This design was run with a modified .lib file in place of the original IHP SG13G2 PDK's. Gate delays, capacitances and power were changed (see the excerpt below), so these are not the results of the original IHP SG13G2. The PDK's .lef, .gds and wire RC files are unchanged.

[src/rtl/seg_scan_ctrl.sv]
// Multiplexed seven-segment scan controller: prescaled digit scan, frame-latched
// shadow registers, PWM brightness, leading-zero suppression, registered outputs.
module seg_scan_ctrl #(
  parameter int unsigned NUM_DIGITS = 4,
  parameter int unsigned PRESCALE   = 100000,
  parameter int unsigned BRIGHT_W   = 3
) (
  input  logic                    clk,
  input  logic                    rst_n,
  input  logic                    en,
  input  logic [4*NUM_DIGITS-1:0] digits,
  input  logic [NUM_DIGITS-1:0]   dp_in,
  input  logic [NUM_DIGITS-1:0]   blank,
  input  logic                    lz_en,
  input  logic [BRIGHT_W-1:0]     bright,
  output logic [6:0]              seg,
  output logic [NUM_DIGITS-1:0]   an,
  output logic                    dp,
  output logic                    slot_tick
);

  localparam int unsigned PCW = $clog2(PRESCALE);
  localparam int unsigned SW  = $clog2(NUM_DIGITS);
  localparam int unsigned ONW = $clog2(PRESCALE + 1) + BRIGHT_W + 1;

  localparam logic [PCW-1:0] PRE_LAST = PCW'(PRESCALE - 1);
  localparam logic [SW-1:0]  SEL_LAST = SW'(NUM_DIGITS - 1);

  logic [PCW-1:0]          r_pre_cnt;
  logic [SW-1:0]           r_sel;
  logic                    r_slot_tick;
  logic [4*NUM_DIGITS-1:0] r_sh_digits;
  logic [NUM_DIGITS-1:0]   r_sh_dp;
  logic [NUM_DIGITS-1:0]   r_sh_blank;
  logic [NUM_DIGITS-1:0]   r_an;
  logic [6:0]              r_seg;
  logic                    r_dp;

  logic                    w_slot_end;
  logic                    w_frame_end;
  logic [ONW-1:0]          w_on_cycles;
  logic [NUM_DIGITS-1:0]   w_nz;
  logic [3:0]              w_nib;
  logic                    w_cur_dp;
  logic                    w_cur_blank;
  logic                    w_lz_sup;
  logic                    w_lit;
  logic [NUM_DIGITS-1:0]   w_an_nxt;
  logic [6:0]              w_seg_nxt;
  logic                    w_dp_nxt;

  function automatic logic [6:0] hex7(input logic [3:0] n);
    unique case (n)
      4'h0: hex7 = 7'b1000000;
      4'h1: hex7 = 7'b1111001;
      4'h2: hex7 = 7'b0100100;
      4'h3: hex7 = 7'b0110000;
      4'h4: hex7 = 7'b0011001;
      4'h5: hex7 = 7'b0010010;
      4'h6: hex7 = 7'b0000010;
      4'h7: hex7 = 7'b1111000;
      4'h8: hex7 = 7'b0000000;
      4'h9: hex7 = 7'b0010000;
      4'hA: hex7 = 7'b0001000;
      4'hB: hex7 = 7'b0000011;
      4'hC: hex7 = 7'b1000110;
      4'hD: hex7 = 7'b0100001;
      4'hE: hex7 = 7'b0000110;
      4'hF: hex7 = 7'b0001110;
    endcase
  endfunction

  assign w_slot_end  = en && (r_pre_cnt == PRE_LAST);
  assign w_frame_end = w_slot_end && (r_sel == SEL_LAST);

  // Product is formed at ONW bits so all-ones brightness yields exactly PRESCALE.
  assign w_on_cycles = ((ONW'(bright) + ONW'(1)) * ONW'(PRESCALE)) >> BRIGHT_W;

  always_comb begin
    w_nz = '0;
    for (int unsigned i = 0; i < NUM_DIGITS; i++) begin
      w_nz[i] = |r_sh_digits[4*i +: 4];
    end
  end

  // A digit is a leading zero when it and every more-significant nibble are zero.
  always_comb begin
    w_nib       = '0;
    w_cur_dp    = 1'b0;
    w_cur_blank = 1'b1;
    w_lz_sup    = 1'b0;
    for (int unsigned i = 0; i < NUM_DIGITS; i++) begin
      if (r_sel == SW'(i)) begin
        w_nib       = r_sh_digits[4*i +: 4];
        w_cur_dp    = r_sh_dp[i];
        w_cur_blank = r_sh_blank[i];
        w_lz_sup    = lz_en && (i != 0) && ((w_nz >> i) == '0);
      end
    end
  end

  assign w_lit = en && (ONW'(r_pre_cnt) < w_on_cycles) && !w_cur_blank && !w_lz_sup;

  always_comb begin
    w_an_nxt  = '1;
    w_seg_nxt = 7'h7F;
    w_dp_nxt  = 1'b1;
    if (w_lit) begin
      w_seg_nxt = hex7(w_nib);
      w_dp_nxt  = ~w_cur_dp;
      for (int unsigned i = 0; i < NUM_DIGITS; i++) begin
        if (r_sel == SW'(i)) begin
          w_an_nxt[i] = 1'b0;
        end
      end
    end
  end

  always_ff @(posedge clk or negedge rst_n) begin
    if (!rst_n) begin
      r_pre_cnt <= '0;
      r_sel     <= '0;
    end else if (en) begin
      r_pre_cnt <= w_slot_end ? '0 : r_pre_cnt + PCW'(1);
      if (w_slot_end) begin
        r_sel <= (r_sel == SEL_LAST) ? '0 : r_sel + SW'(1);
      end
    end
  end

  always_ff @(posedge clk or negedge rst_n) begin
    if (!rst_n) begin
      r_sh_digits <= '0;
      r_sh_dp     <= '0;
      r_sh_blank  <= '1;
    end else if (w_frame_end) begin
      r_sh_digits <= digits;
      r_sh_dp     <= dp_in;
      r_sh_blank  <= blank;
    end
  end

  always_ff @(posedge clk or negedge rst_n) begin
    if (!rst_n) begin
      r_slot_tick <= 1'b0;
      r_an        <= '1;
      r_seg       <= 7'h7F;
      r_dp        <= 1'b1;
    end else begin
      r_slot_tick <= w_slot_end;
      r_an        <= w_an_nxt;
      r_seg       <= w_seg_nxt;
      r_dp        <= w_dp_nxt;
    end
  end

  assign an        = r_an;
  assign seg       = r_seg;
  assign dp        = r_dp;
  assign slot_tick = r_slot_tick;

endmodule

[config.mk]
export PLATFORM = ihp-sg13g2
export DESIGN_NAME = seg_scan_ctrl
export DESIGN_NICKNAME = d
export VERILOG_FILES = /design/src/rtl/seg_scan_ctrl.sv
export SDC_FILE = /design/constraint.sdc
export NUM_CORES = 1
export LEC_CHECK = 0
export BUFFER_PORTS_ARGS = -buffer_cell sg13g2_buf_2
export CAP_MARGIN = 20
export CORE_MARGIN = 20
export CORE_UTILIZATION = 55
export CTS_BUF_LIST = sg13g2_buf_2 sg13g2_buf_4 sg13g2_buf_8
export DETAILED_ROUTE_END_ITERATION = 12
export LIB_FILES = /design/modified/sg13g2_stdcell_typ_1p20V_25C.lib
export PLACE_DENSITY = 0.78
export SYNTH_ARGS = -nofsm -noshare
export SYNTH_HDL_FRONTEND = slang
export SYNTH_SLANG_ARGS = --single-unit
[constraint.sdc]
create_clock -name clk -period 1.33 [get_ports clk]
set_input_delay 0.133 -clock clk [delete_from_list [all_inputs] [get_ports clk]]
set_output_delay 0.133 -clock clk [all_outputs]
set_load 0.05 [all_outputs]
[ihp-sg13g2_excerpts/config.mk]
# From ihp-sg13g2/config.mk (excerpt)
# A value set with ?= is a default, which the design's own settings replace.
export DONT_USE_CELLS += \
sg13g2_lgcp_1 \
sg13g2_sighold \
sg13g2_slgcp_1 \
sg13g2_dfrbp_2
export CORE_MARGIN ?= 17.5
export PLACE_DENSITY ?= 0.65
export MIN_ROUTING_LAYER    ?= Metal2
export MAX_ROUTING_LAYER    ?= Metal5
[ihp-sg13g2_excerpts/tech.lef]
# From ihp-sg13g2/lef/sg13g2_tech.lef (excerpt)
LAYER Metal2
  TYPE ROUTING ;
  DIRECTION VERTICAL ;
  PITCH 0.48 ;
  WIDTH 0.20 ;
END Metal2
LAYER Metal3
  TYPE ROUTING ;
  DIRECTION HORIZONTAL ;
  PITCH 0.42 ;
  WIDTH 0.20 ;
END Metal3
LAYER Metal4
  TYPE ROUTING ;
  DIRECTION VERTICAL ;
  PITCH 0.48 ;
  WIDTH 0.20 ;
END Metal4
LAYER Metal5
  TYPE ROUTING ;
  DIRECTION HORIZONTAL ;
  PITCH 0.42 ;
  WIDTH 0.20 ;
END Metal5
# From ihp-sg13g2/lef/sg13g2_stdcell.lef (excerpt)
SITE CoreSite
  CLASS CORE ;
  SIZE 0.48 BY 3.78 ;
END CoreSite
[ihp-sg13g2_excerpts/setRC.tcl]
# From ihp-sg13g2/setRC.tcl (excerpt)
# kohm/um and pF/um, for estimates until the routed wires are extracted.
set_layer_rc -layer Metal2 -resistance 2.53519E-03 -capacitance 1.69121E-04
set_layer_rc -layer Metal3 -resistance 1.54329E-03 -capacitance 1.82832E-04
set_layer_rc -layer Metal4 -resistance 6.31424E-04 -capacitance 1.66454E-04
set_layer_rc -layer Metal5 -resistance 6.84051E-04 -capacitance 8.57431E-05
set_wire_rc -signal -resistance 2.07259E-03 -capacitance 1.73072E-04
set_wire_rc -clock -resistance 2.48603E-03 -capacitance 1.44812E-04
[ihp-sg13g2_excerpts/modified/cells.lib]
/* modified .lib (not the original values) */
/* An excerpt, not the whole library; the values are the modified ones that the flow read. Cells:
   for some kinds of gate, the type with the most total area after synthesis of the first run. Some
   cells of the worst setup path after layout of the first run are included. Delay tables are given
   for some arcs of that path, cut to the rows and columns near its slews and loads. Where several
   tables fit an arc's edges, the slowest sets its delay; tables that set no delay on this path are
   left out. The other tables are samples, cut to their first index points. Everything else is left
   out. */
/* /design/modified/sg13g2_stdcell_typ_1p20V_25C.lib (modified) */
library (sg13g2_stdcell_typ_1p20V_25C) {
  delay_model : table_lookup;
  capacitive_load_unit (1,pf);
  leakage_power_unit : "1pW";
  time_unit : "1ns";
  voltage_unit : "1V";
  nom_voltage : 1.2;
  power_lut_template (POWER_7x7ds1) {
    variable_1 : input_transition_time;
    variable_2 : total_output_net_capacitance;
  }
  lu_table_template (TIMING_DELAY_7x7ds1) {
    variable_1 : input_net_transition;
    variable_2 : total_output_net_capacitance;
  }
  power_lut_template (passive_POWER_7x1ds1) {
    variable_1 : input_transition_time;
  }
  cell (sg13g2_a221oi_1) {
    area : 14.5152;
    cell_leakage_power : 148.385;
    pin (Y) {
      direction : "output";
      function : "!((A1*A2)+(B1*B2)+C1)";
      timing () {
        related_pin : "A1";
        timing_sense : negative_unate;
        timing_type : combinational;
        cell_rise (TIMING_DELAY_7x7ds1) {
          index_1 ("0.0186, 0.0966, 0.174");
          index_2 ("0.001, 0.0234, 0.039");
          values ( \
            "0.0683456, 0.196704, 0.284749", \
            "0.0864877, 0.216192, 0.304456", \
            "0.099079, 0.230882, 0.319334" \
          );
        }
      }
    }
    pin (A1) {
      direction : "input";
      capacitance : 0.00293688;
      rise_capacitance : 0.00291184;
      fall_capacitance : 0.00296193;
    }
    pin (A2) {
      direction : "input";
      capacitance : 0.00297245;
      rise_capacitance : 0.00302025;
      fall_capacitance : 0.00292465;
    }
    pin (B1) {
      direction : "input";
      capacitance : 0.00289528;
      rise_capacitance : 0.00288705;
      fall_capacitance : 0.00290352;
    }
    pin (B2) {
      direction : "input";
      capacitance : 0.00299038;
      rise_capacitance : 0.0030544;
      fall_capacitance : 0.00292638;
    }
    pin (C1) {
      direction : "input";
      capacitance : 0.00282734;
      rise_capacitance : 0.00290404;
      fall_capacitance : 0.00275065;
    }
  }
  cell (sg13g2_and2_1) {
    area : 9.072;
    cell_leakage_power : 111.464;
    pin (X) {
      direction : "output";
      function : "(A*B)";
      timing () {
        related_pin : "A";
        timing_sense : positive_unate;
        timing_type : combinational;
        cell_rise (TIMING_DELAY_7x7ds1) {
          index_1 ("0.0186, 0.0966");
          index_2 ("0.001, 0.0234, 0.039");
          values ( \
            "0.0444193, 0.0905049, 0.119786", \
            "0.0659864, 0.112724, 0.141954" \
          );
        }
      }
    }
    pin (A) {
      direction : "input";
      capacitance : 0.00246628;
      rise_capacitance : 0.00246804;
      fall_capacitance : 0.00246452;
    }
    pin (B) {
      direction : "input";
      capacitance : 0.00246004;
      rise_capacitance : 0.00251181;
      fall_capacitance : 0.00240826;
    }
  }
  cell (sg13g2_buf_1) {
    area : 7.2576;
    cell_leakage_power : 131.277;
    pin (X) {
      direction : "output";
      function : "A";
    }
    pin (A) {
      direction : "input";
      capacitance : 0.00282924;
      rise_capacitance : 0.00286591;
      fall_capacitance : 0.00279256;
    }
  }
  cell (sg13g2_buf_2) {
    area : 9.072;
    pin (X) {
      direction : "output";
      function : "A";
      timing () {
        related_pin : "A";
        timing_sense : positive_unate;
        timing_type : combinational;
        cell_fall (TIMING_DELAY_7x7ds1) {
          index_1 ("0.0186, 0.0966, 0.174, 0.3294");
          index_2 ("0.001, 0.0468, 0.078");
          values ( \
            "0.0433439, 0.0870233, 0.111971", \
            "0.0691034, 0.113706, 0.138714", \
            "0.0860392, 0.131994, 0.157111", \
            "0.109932, 0.159265, 0.184341" \
          );
        }
      }
    }
    pin (A) {
      direction : "input";
      capacitance : 0.00327407;
      rise_capacitance : 0.00332875;
      fall_capacitance : 0.0032194;
    }
  }
  cell (sg13g2_dfrbpq_1) {
    area : 48.9888;
    cell_leakage_power : 576.883;
    pin (Q) {
      direction : "output";
      function : "IQ";
      timing () {
        related_pin : "CLK";
        timing_sense : non_unate;
        timing_type : rising_edge;
        cell_rise (TIMING_DELAY_7x7ds1) {
          index_1 ("0.0186, 0.0966");
          index_2 ("0.0234, 0.039, 0.0648");
          values ( \
            "0.237065, 0.283413, 0.360314", \
            "0.277881, 0.324353, 0.400871" \
          );
        }
      }
    }
    pin (CLK) {
      direction : "input";
      capacitance : 0.0034344;
      rise_capacitance : 0.00368199;
      fall_capacitance : 0.00314555;
      internal_power () {
        rise_power (passive_POWER_7x1ds1) {
          index_1 ("0.0186, 0.0966, 0.174");
          values ( \
            "0.0133666, 0.0128992, 0.0129311" \
          );
        }
      }
    }
    pin (D) {
      direction : "input";
      capacitance : 0.00176033;
      rise_capacitance : 0.00174782;
      fall_capacitance : 0.00177285;
    }
    pin (RESET_B) {
      direction : "input";
      capacitance : 0.00630746;
      rise_capacitance : 0.00631977;
      fall_capacitance : 0.00629719;
    }
    ff (IQ,IQN) {
      clear : "RESET_B'";
      clocked_on : "CLK";
      next_state : "D";
    }
  }
  cell (sg13g2_inv_1) {
    area : 5.4432;
    cell_leakage_power : 94.5048;
    pin (Y) {
      direction : "output";
      function : "!(A)";
      timing () {
        related_pin : "A";
        timing_sense : negative_unate;
        timing_type : combinational;
        cell_fall (TIMING_DELAY_7x7ds1) {
          index_1 ("0.0186, 0.0966, 0.174, 0.3294");
          index_2 ("0.001, 0.0234");
          values ( \
            "0.0163047, 0.0591615", \
            "0.032541, 0.096637", \
            "0.0413336, 0.124554", \
            "0.0524538, 0.166329" \
          );
        }
      }
    }
    pin (A) {
      direction : "input";
      capacitance : 0.00332624;
      rise_capacitance : 0.00338627;
      fall_capacitance : 0.00326622;
    }
  }
  cell (sg13g2_mux2_1) {
    area : 18.144;
    cell_leakage_power : 174.901;
    pin (X) {
      direction : "output";
      function : "(!S*A0)+(S*A1)";
      timing () {
        related_pin : "A0";
        timing_sense : positive_unate;
        timing_type : combinational;
        cell_rise (TIMING_DELAY_7x7ds1) {
          index_1 ("0.0186, 0.0966, 0.174");
          index_2 ("0.001, 0.0234");
          values ( \
            "0.0894269, 0.169364", \
            "0.129626, 0.209939", \
            "0.156981, 0.238305" \
          );
        }
      }
      internal_power () {
        related_pin : "S";
        rise_power (POWER_7x7ds1) {
          index_1 ("0.0186, 0.0966");
          index_2 ("0.001, 0.0234, 0.039");
          values ( \
            "0.0159751, 0.016645, 0.0166934", \
            "0.0158144, 0.0164502, 0.016553" \
          );
        }
      }
    }
    pin (A0) {
      direction : "input";
      capacitance : 0.00328105;
      rise_capacitance : 0.00333115;
      fall_capacitance : 0.00323093;
    }
    pin (A1) {
      direction : "input";
      capacitance : 0.00340384;
      rise_capacitance : 0.00345374;
      fall_capacitance : 0.00335394;
    }
    pin (S) {
      direction : "input";
      capacitance : 0.00595937;
      rise_capacitance : 0.00601398;
      fall_capacitance : 0.00590476;
    }
  }
  cell (sg13g2_nand2_1) {
    area : 7.2576;
    cell_leakage_power : 83.683;
    pin (Y) {
      direction : "output";
      function : "!(A*B)";
      timing () {
        related_pin : "B";
        timing_sense : negative_unate;
        timing_type : combinational;
        cell_rise (TIMING_DELAY_7x7ds1) {
          index_1 ("0.0186, 0.0966");
          index_2 ("0.001, 0.0234");
          values ( \
            "0.0264791, 0.090237", \
            "0.0522366, 0.133473" \
          );
        }
      }
    }
    pin (A) {
      direction : "input";
      capacitance : 0.00314566;
      rise_capacitance : 0.00319113;
      fall_capacitance : 0.0031002;
    }
    pin (B) {
      direction : "input";
      capacitance : 0.00324615;
      rise_capacitance : 0.00337467;
      fall_capacitance : 0.00311762;
    }
  }
  cell (sg13g2_nor2_1) {
    area : 7.2576;
    cell_leakage_power : 80.4358;
    pin (Y) {
      direction : "output";
      function : "!(A+B)";
    }
    pin (A) {
      direction : "input";
      capacitance : 0.00346638;
      rise_capacitance : 0.00343389;
      fall_capacitance : 0.00349887;
    }
    pin (B) {
      direction : "input";
      capacitance : 0.00332773;
      rise_capacitance : 0.00341176;
      fall_capacitance : 0.00324369;
    }
  }
  cell (sg13g2_nor4_1) {
    area : 10.8864;
    pin (Y) {
      direction : "output";
      function : "!(A+B+C+D)";
      timing () {
        related_pin : "C";
        timing_sense : negative_unate;
        timing_type : combinational;
        cell_rise (TIMING_DELAY_7x7ds1) {
          index_1 ("0.0186, 0.0966, 0.174");
          index_2 ("0.001, 0.0234");
          values ( \
            "0.0615078, 0.229665", \
            "0.0765866, 0.245944", \
            "0.0872846, 0.261367" \
          );
        }
      }
    }
    pin (A) {
      direction : "input";
      capacitance : 0.00340489;
      rise_capacitance : 0.00336574;
      fall_capacitance : 0.00344404;
    }
    pin (B) {
      direction : "input";
      capacitance : 0.00342342;
      rise_capacitance : 0.00341301;
      fall_capacitance : 0.00343382;
    }
    pin (C) {
      direction : "input";
      capacitance : 0.00338846;
      rise_capacitance : 0.00340423;
      fall_capacitance : 0.00337267;
    }
    pin (D) {
      direction : "input";
      capacitance : 0.00322915;
      rise_capacitance : 0.00333388;
      fall_capacitance : 0.00312443;
    }
  }
  cell (sg13g2_o21ai_1) {
    area : 9.072;
    cell_leakage_power : 198.825;
    pin (Y) {
      direction : "output";
      function : "!((A1+A2)*B1)";
      timing () {
        related_pin : "B1";
        timing_sense : negative_unate;
        timing_type : combinational;
        when : "(!A1 * A2)";
        cell_fall (TIMING_DELAY_7x7ds1) {
          index_1 ("0.0186, 0.0966");
          index_2 ("0.001, 0.0234");
          values ( \
            "0.0210674, 0.0865405", \
            "0.0354099, 0.113784" \
          );
        }
      }
    }
    pin (A1) {
      direction : "input";
      capacitance : 0.00350641;
      rise_capacitance : 0.00360275;
      fall_capacitance : 0.00341008;
    }
    pin (A2) {
      direction : "input";
      capacitance : 0.00347422;
      rise_capacitance : 0.00366864;
      fall_capacitance : 0.00327981;
    }
    pin (B1) {
      direction : "input";
      capacitance : 0.00333802;
      rise_capacitance : 0.0034316;
      fall_capacitance : 0.00324443;
    }
  }
  cell (sg13g2_or2_1) {
    area : 9.072;
    cell_leakage_power : 175.789;
    pin (X) {
      direction : "output";
      function : "(A+B)";
      timing () {
        related_pin : "B";
        timing_sense : positive_unate;
        timing_type : combinational;
        cell_fall (TIMING_DELAY_7x7ds1) {
          index_1 ("0.0186, 0.0966");
          index_2 ("0.0234, 0.039, 0.0648");
          values ( \
            "0.0980168, 0.121323, 0.159091", \
            "0.119354, 0.142871, 0.180507" \
          );
        }
      }
    }
    pin (A) {
      direction : "input";
      capacitance : 0.00298719;
      rise_capacitance : 0.00297575;
      fall_capacitance : 0.00299861;
    }
    pin (B) {
      direction : "input";
      capacitance : 0.00277952;
      rise_capacitance : 0.00284224;
      fall_capacitance : 0.00271678;
    }
  }
  cell (sg13g2_xnor2_1) {
    area : 14.5152;
    cell_leakage_power : 292.15;
    pin (Y) {
      direction : "output";
      function : "!(A^B)";
      timing () {
        related_pin : "A";
        timing_sense : non_unate;
        timing_type : combinational;
        cell_rise (TIMING_DELAY_7x7ds1) {
          index_1 ("0.0186, 0.0966");
          index_2 ("0.001, 0.0234, 0.039");
          values ( \
            "0.0446048, 0.15286, 0.226605", \
            "0.067189, 0.179238, 0.253281" \
          );
        }
      }
      internal_power () {
        related_pin : "B";
        rise_power (POWER_7x7ds1) {
          index_1 ("0.0186, 0.0966");
          index_2 ("0.001, 0.0234");
          values ( \
            "0.00922741, 0.00918906", \
            "0.00883627, 0.00901914" \
          );
        }
      }
    }
    pin (A) {
      direction : "input";
      capacitance : 0.00702724;
      rise_capacitance : 0.00706873;
      fall_capacitance : 0.00698575;
    }
    pin (B) {
      direction : "input";
      capacitance : 0.00636039;
      rise_capacitance : 0.00638701;
      fall_capacitance : 0.00633376;
    }
  }
}
# results with the modified .lib
=== The excerpt's cells in the synthesized netlist of the first run ===
{| class="wikitable"
|+ Cells by type
! cell type !! number !! area (um2)
|-
| dfrbpq_1 || 56 || 2,743.4
|-
| mux2_1 || 22 || 399.2
|-
| xnor2_1 || 17 || 246.8
|-
| o21ai_1 || 27 || 244.9
|-
| nor2_1 || 25 || 181.4
|-
| nand2_1 || 21 || 152.4
|-
| inv_1 || 24 || 130.6
|-
| nor4_1 || 10 || 108.9
|-
| a221oi_1 || 6 || 87.1
|-
| buf_1 || 12 || 87.1
|-
| and2_1 || 9 || 81.6
|-
| or2_1 || 6 || 54.4
|-
| buf_2 || 5 || 45.4
|-
| types not in the excerpt (16) || 82 || 1,035.8
|-
| all cells || 322 || 5,599.0
|}

=== Cell delays on the worst setup path of the routed design of the first run ===
Extracted parasitics: loads include the wires, and delays are computed at the effective capacitance, not at the whole load.

* Kind: register to register
* Launch clock arrival: 0.1659 ns

{| class="wikitable"
|+ Arcs
! cell type !! arc !! transitions !! wire delay to the input (ns) !! slew at the input (ns) !! fanout !! load capacitance (pF) !! arc delay (ns)
|-
| dfrbpq_1 || CLK to Q || rise to rise || 0.0000 || 0.0366 || 6 || 0.0324 || 0.2729
|-
| inv_1 || A to Y || rise to fall || 0.0002 || 0.1465 || 4 || 0.0222 || 0.1104
|-
| nor4_1 || C to Y || fall to rise || 0.0001 || 0.0890 || 1 || 0.0057 || 0.1103
|-
| nand4_1 || B to Y || rise to fall || 0.0001 || 0.1015 || 1 || 0.0059 || 0.1387
|-
| buf_2 || A to X || fall to fall || 0.0001 || 0.1069 || 2 || 0.0206 || 0.0902
|-
| or2_1 || B to X || fall to fall || 0.0006 || 0.0322 || 4 || 0.0288 || 0.1096
|-
| buf_2 || A to X || fall to fall || 0.0004 || 0.0655 || 8 || 0.0535 || 0.1080
|-
| buf_1 || A to X || fall to fall || 0.0006 || 0.0646 || 8 || 0.0319 || 0.1043
|-
| nand2_1 || B to Y || fall to rise || 0.0002 || 0.0742 || 1 || 0.0042 || 0.0559
|-
| o21ai_1 || B1 to Y || rise to fall || 0.0000 || 0.0408 || 1 || 0.0038 || 0.0338
|}

* Data arrival time: 1.3023 ns
* Required time: 1.3749 ns
* Setup slack: 0.0726 ns

# results with the modified .lib
==> results.cfg, run 1 <==
[clocking]
clk_buf_depth = 2
ctsHoldBuffers = 0
cts.root.buffer_cell = sg13g2_buf_4
numClockSinks = 56
cts_tree = done
clk-insertion-delay-late_ns = 0.17
worst_setup_hold_path_clk_slew_ns = 0.04
number_of_buffers_created_by_cts = 9
h-tree-depth = 3

[synthesis]
yosys-top-cells-count = sg13g2_dfrbpq_1, sg13g2_o21ai_1, sg13g2_nor2_1
syn_inst = 322
synth_fp_nets = 353
post_synth_instance_area_um2 = 5600
yosys.area.top_type = sg13g2_dfrbpq_1
yosysSeqAreaShare = 0.490
ys_types = 29
top_cell_type_s_share_of_synthesized_area = 0.490
yosys-top-cells-area = sg13g2_dfrbpq_1, sg13g2_mux2_1, sg13g2_xnor2_1
ys_dominant_reg_cell = sg13g2_dfrbpq_1
synth.avg_cell_area_um2 = 17.4
yosys_register_bits = 56
yosys.cell_count.top_type = sg13g2_dfrbpq_1
yosys_warnings = 1

[detailed_routing]
wl_metal2_um = 5300
vias_per_cell = 6.15
drc_errors_left = 0
metal4WireLength_um = 234
drt_iter0_markers = 151
final_antenna_net_count = 0
routed_wl_um = 9650
wire_per_inst_um = 23.8
num_vias = 2497
iteration_count_of_the_initial_detailed_routing_pass = 4
metal3WireLength_um = 4110

[grt]
grt.total_usage = 0.0679
groute.layer.metal4.usage = 0
maximum_number_of_pins_on_one_net_before_global_route_repair = 9
global_route_total_overflow = 0
grtUsagemetal2 = 0.176
global_route.usage.metal3 = 0.104
number_of_antenna_violations_at_the_first_check_in_global_routing = 0
first_pass_grt_wire_length_um = 15200
gr-max-usage-layer = Metal2
vias_in_the_first_global_route = 2528

[worst_hold_path]
hold_start = blank[0]
worst_hold_path.num_cells = 2
worstHoldPathType = in -> reg
endpoint_of_the_worst_hold_path = r_sh_blank[0]

[floorplanning]
floorplan.initialDensity = 0.591
die_height_um = 141
row_count = 25
design.portCount = 44
fp.dieArea_um2 = 19900
chipWidth_um = 141
core_area_um2 = 9480
nWellTaps = 0

[placement]
placed_area_um2 = 6200
worst_setup_slack_before_clock_tree_synthesis_ns = 0.0343
hpwl_um = 7670
total_instance_count_after_detailed_placement = 395
portBuffers = 43
gp_congestion = 0.519

[timing]
whs_ns = 0.0731
fin_skew_ns = 0.00477
post-route-min-period_ns = 1.26
finalHoldViolCount = 0
slew_headroom = 0.919
number_of_max_fanout_violations_in_the_final_report = 0
finalSetupViolCount = 0
final_critical_path_setup_slack_ns = 0.0726
max_freq_ghz = 0.795
transition_time_at_the_pin_with_the_least_slew_margin_ns = 0.203
drv_slew = 0
final_min_period_over_clock_period = 0.945

[worst_setup_path]
crit_fanout = 8
timing.rr.end = r_sh_blank[1]
worst-setup-path-type = reg -> reg
crit_required_ns = 1.37
regToRegSetupSlack_ns = 0.07
critical_path.reg2reg.startpoint = r_pre_cnt[7]
rr_worst_depth = 9
worst_setup_path_end_kind = register
cp.arrival_ns = 1.30
startpoint_type = register

[flow_run]
cap_viol_max_count = 0

[final_layout]
final_area_um2 = 6350
layout-drive-gt1-share = 0.160
area_growth_syn_to_layout_pct = 13.5
finish.utilization = 0.670
finish.net_count = 439
insertedDiodeCount = 0
nFillCells = 469
final-instance-count-excl-fill = 406

[power_and_ir_drop]
peakVddDrop_uv = 7740
p_per_area_nw_per_um2 = 644
leakagePower_nw = 203

[status]
run_status = finished clean
-- sequential cells by signal, summed over array words and instances (netlist names) --
name / count
dp: 1
an: 4
r_sel: 2
slot_tick: 1
r_sh_digits: 16
r_pre_cnt: 17
r_sh_blank: 4
r_sh_dp: 4
seg: 7
-- critical path: stages (launching register included) --
cell and delay (ns):
sg13g2_dfrbpq_1 0.27, sg13g2_inv_1 0.11, sg13g2_nor4_1 0.11, sg13g2_nand4_1 0.14
sg13g2_buf_2 0.09, sg13g2_or2_1 0.11, sg13g2_buf_2 0.11, sg13g2_buf_1 0.10
sg13g2_nand2_1 0.06, sg13g2_o21ai_1 0.03
-- power breakdown --
part / internal, mW / switching, mW / total (mW)
Sequential: 2.90 / 0.0704 / 2.97
Combinational: 0.230 / 0.210 / 0.440
Clock: 0.304 / 0.374 / 0.679
Total: 3.44 / 0.655 / 4.09
-- cell type report --
type,count,area (um^2),area share
multi-input combinational,224,2580,0.406
timing repair buffer,93,769,0.121
inverter,24,131,0.0206
sequential,56,2750,0.432
clock buffer,9,131,0.0206
-- cell families after synthesis --
| logic type | after synthesis | synth area share |
|---|---|---|
| buffers and inverters | 42 | 0.0496 |
| multiplexers | 28 | 0.112 |
| XOR/XNOR | 23 | 0.0596 |
| AND/OR/NAND/NOR | 122 | 0.194 |
| AO/OA/AOI/OAI | 51 | 0.0943 |
| flip-flops | 56 | 0.490 |
-- worst max-delay path by stage --
stage / start / endpoint / slack [ns]
global route: r_pre_cnt[4] / r_sh_blank[1] / -0.02
CTS: r_pre_cnt[4] / r_sh_blank[1] / 0.03
finish: r_pre_cnt[7] / r_sh_blank[1] / 0.07
detailed placement: r_pre_cnt[4] / r_sh_blank[3] / 0.03
global placement: r_pre_cnt[4] / r_sh_blank[3] / 0.11
floorplan: r_pre_cnt[0] / r_pre_cnt[16] / 0.11
-- timing repair --
item	in CTS	in global routing
endpoints found under the hold margin	0	0
gates resized for setup	0	1
setup endpoints to repair	0	25
setup buffers	0	2
-- placed cells by master (no fill, tap or decap), drive strengths merged --
cell type,n
xnor2,17
xor2,6
buf,102
nor3,7
o21ai,27
nand3,15
and2,9
inv,24
a221oi,6
nor4,10
nor2,27
a21o,6
nand3b,1
mux2,22
or2,6
a22oi,6
mux4,6
or4,3
nand4,3
a21oi,6
dfrbpq,56
nor2b,9
nand2,22
and4,3
nand2b,7
-- layer usage --
metal | vias up | part of all wire
Metal2 | 1114 | 0.55
Metal3 | 44 | 0.43
Metal1 | 1339 | -
Metal5 | - | 0
Metal4 | 0 | 0.024
-- per-stage QoR --
| stage | total power [mW] | setup TNS (ns) |
|---|---|---|
| CTS | 4.11 | 0 |
| floorplan | 3.28 | 0 |
| global placement | 3.42 | 0 |
| finish | 4.09 | 0 |
| global route | 4.20 | -0.0396 |
| detailed placement | 3.44 | 0 |
(Power assumes the default switching activity.)
==> inputs of run 2 (changes only) <==
--- a/config.mk
+++ b/config.mk
@@ -7,12 +7,14 @@
 export LEC_CHECK = 0
 export BUFFER_PORTS_ARGS = -buffer_cell sg13g2_buf_2
 export CAP_MARGIN = 20
+export CELL_PAD_IN_SITES_DETAIL_PLACEMENT = 1
+export CELL_PAD_IN_SITES_GLOBAL_PLACEMENT = 2
 export CORE_MARGIN = 20
-export CORE_UTILIZATION = 55
+export CORE_UTILIZATION = 40
 export CTS_BUF_LIST = sg13g2_buf_2 sg13g2_buf_4 sg13g2_buf_8
 export DETAILED_ROUTE_END_ITERATION = 12
 export LIB_FILES = /design/modified/sg13g2_stdcell_typ_1p20V_25C.lib
-export PLACE_DENSITY = 0.78
+export PLACE_DENSITY_LB_ADDON = 0.1
 export SYNTH_ARGS = -nofsm -noshare
 export SYNTH_HDL_FRONTEND = slang
 export SYNTH_SLANG_ARGS = --single-unit
# results with the modified .lib
==> results.cfg, run 2 (synthesis gave the netlist of run 1 again) <==
[worst_setup_path]
startpoint_type = register
worst-setup-path-type = reg -> reg
critical_path.cell_chain = nand3_1 -> nor2_2 -> nand4_1 -> nor2_2 -> and4_1 -> nand2_2 -> mux2_1
crit_fanout = 6
cp.arrival_ns = 1.26
rr_worst_depth = 7
max_stage_delay_on_crit_path_ns = 0.23
crit_required_ns = 1.37
timing.rr.end = r_pre_cnt[16]
critical_path.reg2reg.startpoint = r_pre_cnt[1]
worst_setup_path_end_kind = register
critPathMostFrequentCell = sg13g2_nor2_2
critical-path-slowest-cell = sg13g2_dfrbpq_1
timing.critical_path.from = r_pre_cnt[1]
crit_end = r_pre_cnt[16]
regToRegSetupSlack_ns = 0.11

[floorplanning]
chipWidth_um = 158
fp.dieArea_um2 = 25100
design.portCount = 44
nWellTaps = 0
die_height_um = 158
row_count = 30
core_area_um2 = 13400
floorplan.initialDensity = 0.418

[power_and_ir_drop]
power.switching_uw = 667
power_frac_seq = 0.716
p_per_area_nw_per_um2 = 644
peakVddDrop_uv = 6620
swShare = 0.162
clock_power_share = 0.166
combinationalPowerShare = 0.118
leakagePower_nw = 361
totalPowerFinal_mw = 4.11
internal_power_mw = 3.45

[detailed_routing]
wl_metal2_um = 5610
metal3WireLength_um = 4990
routed_wl_um = 10700
drc_errors_left = 0
dr.max_layer_used = Metal4
drt_iter0_markers = 69
num_vias = 2500
vias_per_cell = 6.08
wire_per_inst_um = 26.0
final_antenna_net_count = 0
metal4WireLength_um = 79
iteration_count_of_the_initial_detailed_routing_pass = 4

[timing]
number_of_max_fanout_violations_in_the_final_report = 0
max_freq_ghz = 0.819
whs_ns = 0.0743
fin_skew_ns = 0.00421
rsz0062_at_grt = no
final_min_period_over_clock_period = 0.918
slew_headroom = 0.917
transition_time_at_the_pin_with_the_least_slew_margin_ns = 0.208
drv_slew = 0
finalSetupViolCount = 0
setup_tns_ns = 0
post-route-min-period_ns = 1.22
finalHoldViolCount = 0

[clocking]
worst_setup_hold_path_clk_slew_ns = 0.04
h-tree-depth = 3
post_cts.repair.setup_buffers = 0
ctsHoldBuffers = 0
clk_buf_depth = 2
number_of_buffers_created_by_cts = 9
post_cts.resized_instances = 0
cts.root.buffer_cell = sg13g2_buf_4
numClockSinks = 56
clk-insertion-delay-late_ns = 0.17
cts_tree = done

[grt]
number_of_antenna_violations_at_the_first_check_in_global_routing = 0
grt.total_usage = 0.0607
maximum_number_of_pins_on_one_net_before_global_route_repair = 9
global_route_total_overflow = 0
vias_in_the_first_global_route = 2808
first_pass_grt_wire_length_um = 17400

[final_layout]
finish.utilization = 0.477
final-instance-count-excl-fill = 411
multiInputGateArea_um2 = 2580
layout.cells.most_common_list = sg13g2_dfrbpq_1, sg13g2_buf_1, sg13g2_buf_2, sg13g2_o21ai_1, sg13g2_nor2_1
layout-drive-gt1-share = 0.148
insertedDiodeCount = 0
nFillCells = 920
area_growth_syn_to_layout_pct = 14.1
finish.net_count = 444
max_flop_register = r_pre_cnt
largest_reg_flops = 17
register_area_um2 = 2740
layout_commonest_cell = sg13g2_dfrbpq_1

[flow_run]
cap_viol_max_count = 0

[worst_hold_path]
worstHoldPathType = in -> reg

[status]
run_status = finished clean

[placement]
portBuffers = 43
total_instance_count_after_detailed_placement = 402
hpwl_um = 8730
gp_congestion = 0.493
## run 2: changes by cell type in the layout (fill, tap and decap cells not counted), sizes merged
cell,change
buf,+5
## run 2: area by class of cell
cell class              instances  area share
clock buffers                   9      0.0204
inverters                      24      0.0204
multi-input cells             224       0.404
flip-flops and latches         56       0.429
repair buffers                 98       0.126
## run 2: power by group through the flow
stage / registers [mW] / logic [mW] / clock network [mW]
global route: 2.95 / 0.536 / 0.753
global placement: 2.97 / 0.480 / 0
CTS: 2.94 / 0.489 / 0.701
detailed placement: 2.98 / 0.486 / 0
floorplan: 3.00 / 0.276 / 0
finish: 2.95 / 0.486 / 0.682
## run 2: metrics by stage
step / worst slack [ns] / instance area (um^2)
6_report: 0.109 / 6390
5_1_grt: 0.000572 / 6390
4_1_cts: 0.109 / 6390
3_5_place_dp: 0.129 / 6260
3_3_place_gp: 0.139 / 6260
2_1_floorplan: 0.111 / 5600
## run 2: critical path: cells and delay by family (launching register included)
family	cells	cell delay, ns
DFF	1	0.23
muxes	1	0.15
and+or+nand+nor	6	0.73
## run 2: layer usage
layer | vias to the layer above | track usage
Metal5 | - | 0
Metal2 | 1131 | 0.144
Metal3 | 22 | 0.103
Metal4 | 0 | 0
Metal1 | 1347 | -
## run 2: how the worst min path moves through the flow
stage	from	cells past startpoint	endpoint	slack [ns]
after floorplan	en	1	r_pre_cnt[0]	0.20
after global placement	blank[2]	2	r_sh_blank[2]	0.25
after detailed placement	blank[2]	2	r_sh_blank[2]	0.25
after CTS	blank[2]	2	r_sh_blank[2]	0.06
after global routing	blank[0]	2	r_sh_blank[0]	0.06
final	blank[2]	2	r_sh_blank[2]	0.07
==> inputs of run 3 (changes only) <==
--- a/config.mk
+++ b/config.mk
@@ -5,14 +5,14 @@
 export SDC_FILE = /design/constraint.sdc
 export NUM_CORES = 1
 export LEC_CHECK = 0
-export BUFFER_PORTS_ARGS = -buffer_cell sg13g2_buf_2
 export CAP_MARGIN = 20
 export CELL_PAD_IN_SITES_DETAIL_PLACEMENT = 1
 export CELL_PAD_IN_SITES_GLOBAL_PLACEMENT = 2
 export CORE_MARGIN = 20
-export CORE_UTILIZATION = 40
+export CORE_UTILIZATION = 43
 export CTS_BUF_LIST = sg13g2_buf_2 sg13g2_buf_4 sg13g2_buf_8
 export DETAILED_ROUTE_END_ITERATION = 12
+export DONT_BUFFER_PORTS = 1
 export LIB_FILES = /design/modified/sg13g2_stdcell_typ_1p20V_25C.lib
 export PLACE_DENSITY_LB_ADDON = 0.1
 export SYNTH_ARGS = -nofsm -noshare
# results with the modified .lib
==> results.cfg, run 3 (synthesis gave the netlist of run 1 again) <==
[power_and_ir_drop]
combinationalPowerShare = 0.090
peakVddDrop_uv = 9030
leakagePower_nw = 338
power_frac_seq = 0.736
clock_power_share = 0.174
power.switching_uw = 633
p_per_area_nw_per_um2 = 687
internal_power_mw = 3.40
swShare = 0.157

[worst_hold_path]
hold_start = blank[2]
worstHoldPathType = in -> reg
endpoint_of_the_worst_hold_path = r_sh_blank[2]
worst_hold_path.num_cells = 1

[final_layout]
final_area_um2 = 5880
layout_commonest_cell = sg13g2_dfrbpq_1
insertedDiodeCount = 0
nFillCells = 849
max_flop_register = r_pre_cnt
largest_reg_flops = 17
finish.net_count = 381
layout-drive-gt1-share = 0.0546
layout.cells.most_common_list = sg13g2_dfrbpq_1, sg13g2_buf_1, sg13g2_o21ai_1, sg13g2_nor2_1, sg13g2_inv_1
area_growth_syn_to_layout_pct = 4.93

[grt]
number_of_antenna_violations_at_the_first_check_in_global_routing = 0
maximum_number_of_pins_on_one_net_before_global_route_repair = 57
grt.total_usage = 0.0614
global_route_total_overflow = 0
vias_in_the_first_global_route = 2496
first_pass_grt_wire_length_um = 16500

[detailed_routing]
drc_errors_left = 0
wire_per_inst_um = 29.9
drt_iter0_markers = 135
final_antenna_net_count = 0
num_vias = 2260
iteration_count_of_the_initial_detailed_routing_pass = 4
vias_per_cell = 6.49
routed_wl_um = 10400

[worst_setup_path]
critical-path-slowest-cell = sg13g2_dfrbpq_1
crit_fanout = 6
cp.arrival_ns = 1.26
rr_worst_depth = 8
crit_required_ns = 1.38
timing.rr.end = r_pre_cnt[16]
startpoint_type = register
critical_path.cell_chain = nand3_1 -> nor2_2 -> nand4_1 -> buf_1 -> nor2_2 -> and4_1 -> nand2_2 -> mux2_1
worst_setup_path_end_kind = register
critical_path.reg2reg.startpoint = r_pre_cnt[3]
critPathMostFrequentCell = sg13g2_nor2_2
max_stage_delay_on_crit_path_ns = 0.25
worst-setup-path-type = reg -> reg
regToRegSetupSlack_ns = 0.11

[clocking]
post_cts.repair.setup_buffers = 0
worst_setup_hold_path_clk_slew_ns = 0.04
clk_buf_depth = 2
cts_tree = done
post_cts.resized_instances = 0
clk-insertion-delay-late_ns = 0.17
numClockSinks = 56
cts.root.buffer_cell = sg13g2_buf_4
number_of_buffers_created_by_cts = 9
ctsHoldBuffers = 0
h-tree-depth = 3

[placement]
gp_congestion = 0.492
portBuffers = 0
worst_setup_slack_before_clock_tree_synthesis_ns = 0.0835
hpwl_um = 7840
placed_area_um2 = 5720

[timing]
final_min_period_over_clock_period = 0.914
max_freq_ghz = 0.822
rsz0062_at_grt = no
slew_headroom = 0.903
finalHoldViolCount = 0
whs_ns = 0.0307
post-route-min-period_ns = 1.22
finalSetupViolCount = 0
final_critical_path_setup_slack_ns = 0.114
fin_skew_ns = 0.00451
transition_time_at_the_pin_with_the_least_slew_margin_ns = 0.243
setup_tns_ns = 0
drv_slew = 0
number_of_max_fanout_violations_in_the_final_report = 0

[floorplanning]
row_count = 29
floorplan.initialDensity = 0.449
design.portCount = 44
die_height_um = 154
chipWidth_um = 154
fp.dieArea_um2 = 23700
core_area_um2 = 12500
nWellTaps = 0

[status]
run_status = finished clean

[flow_run]
cap_viol_max_count = 0
==> run 3: worst max-delay path by stage <==
stage / from / end / slack (ns)
6_report: r_pre_cnt[3] / r_pre_cnt[16] / 0.11
5_1_grt: r_pre_cnt[0] / r_pre_cnt[16] / 0.01
4_1_cts: r_pre_cnt[3] / r_pre_cnt[16] / 0.06
3_5_place_dp: r_pre_cnt[3] / r_pre_cnt[16] / 0.08
3_3_place_gp: r_sel[0] / seg[6] / 0.13
2_1_floorplan: r_pre_cnt[0] / r_pre_cnt[16] / 0.11
==> run 3: worst max-delay path: cells and delay by family, from the launching register on <==
kind          cells  cell delay [ns]
buf+inv           1             0.09
mux               1             0.15
simple gates      6             0.62
flops             1             0.25
==> run 3: cell type report <==
cell class                 count  area (um^2)  share of cell area
timing repair buffer          35          292              0.0497
inverter                      24          131              0.0222
clock buffer                   9          131              0.0222
sequential                    56         2740               0.467
multi-input combinational    224         2580               0.439
==> run 3: routing by layer <==
layer	vias up	routed length (um)	part of all wire	GRT usage
Metal5	-	0	0	0
Metal4	0	66	0.0064	0
Metal3	12	4770	0.46	0.103
Metal2	1023	5560	0.53	0.148
Metal1	1225	-	-	-
==> run 3: power groups by stage <==
stage / clock (mW) / combinational (mW) / sequential, mW
after floorplan: 0 / 0.276 / 3.00
after global placement: 0 / 0.360 / 3.00
after detailed placement: 0 / 0.363 / 3.00
after CTS: 0.722 / 0.365 / 2.97
after global routing: 0.778 / 0.411 / 2.98
final: 0.703 / 0.364 / 2.97
==> run 3: stage by stage <==
stage	utilization	total power, mW	cells
after floorplan	-	3.28	322
after global placement	0.459	3.36	336
after detailed placement	0.459	3.37	336
after CTS	0.469	4.06	345
after global routing	0.471	4.17	348
final	0.471	4.04	348
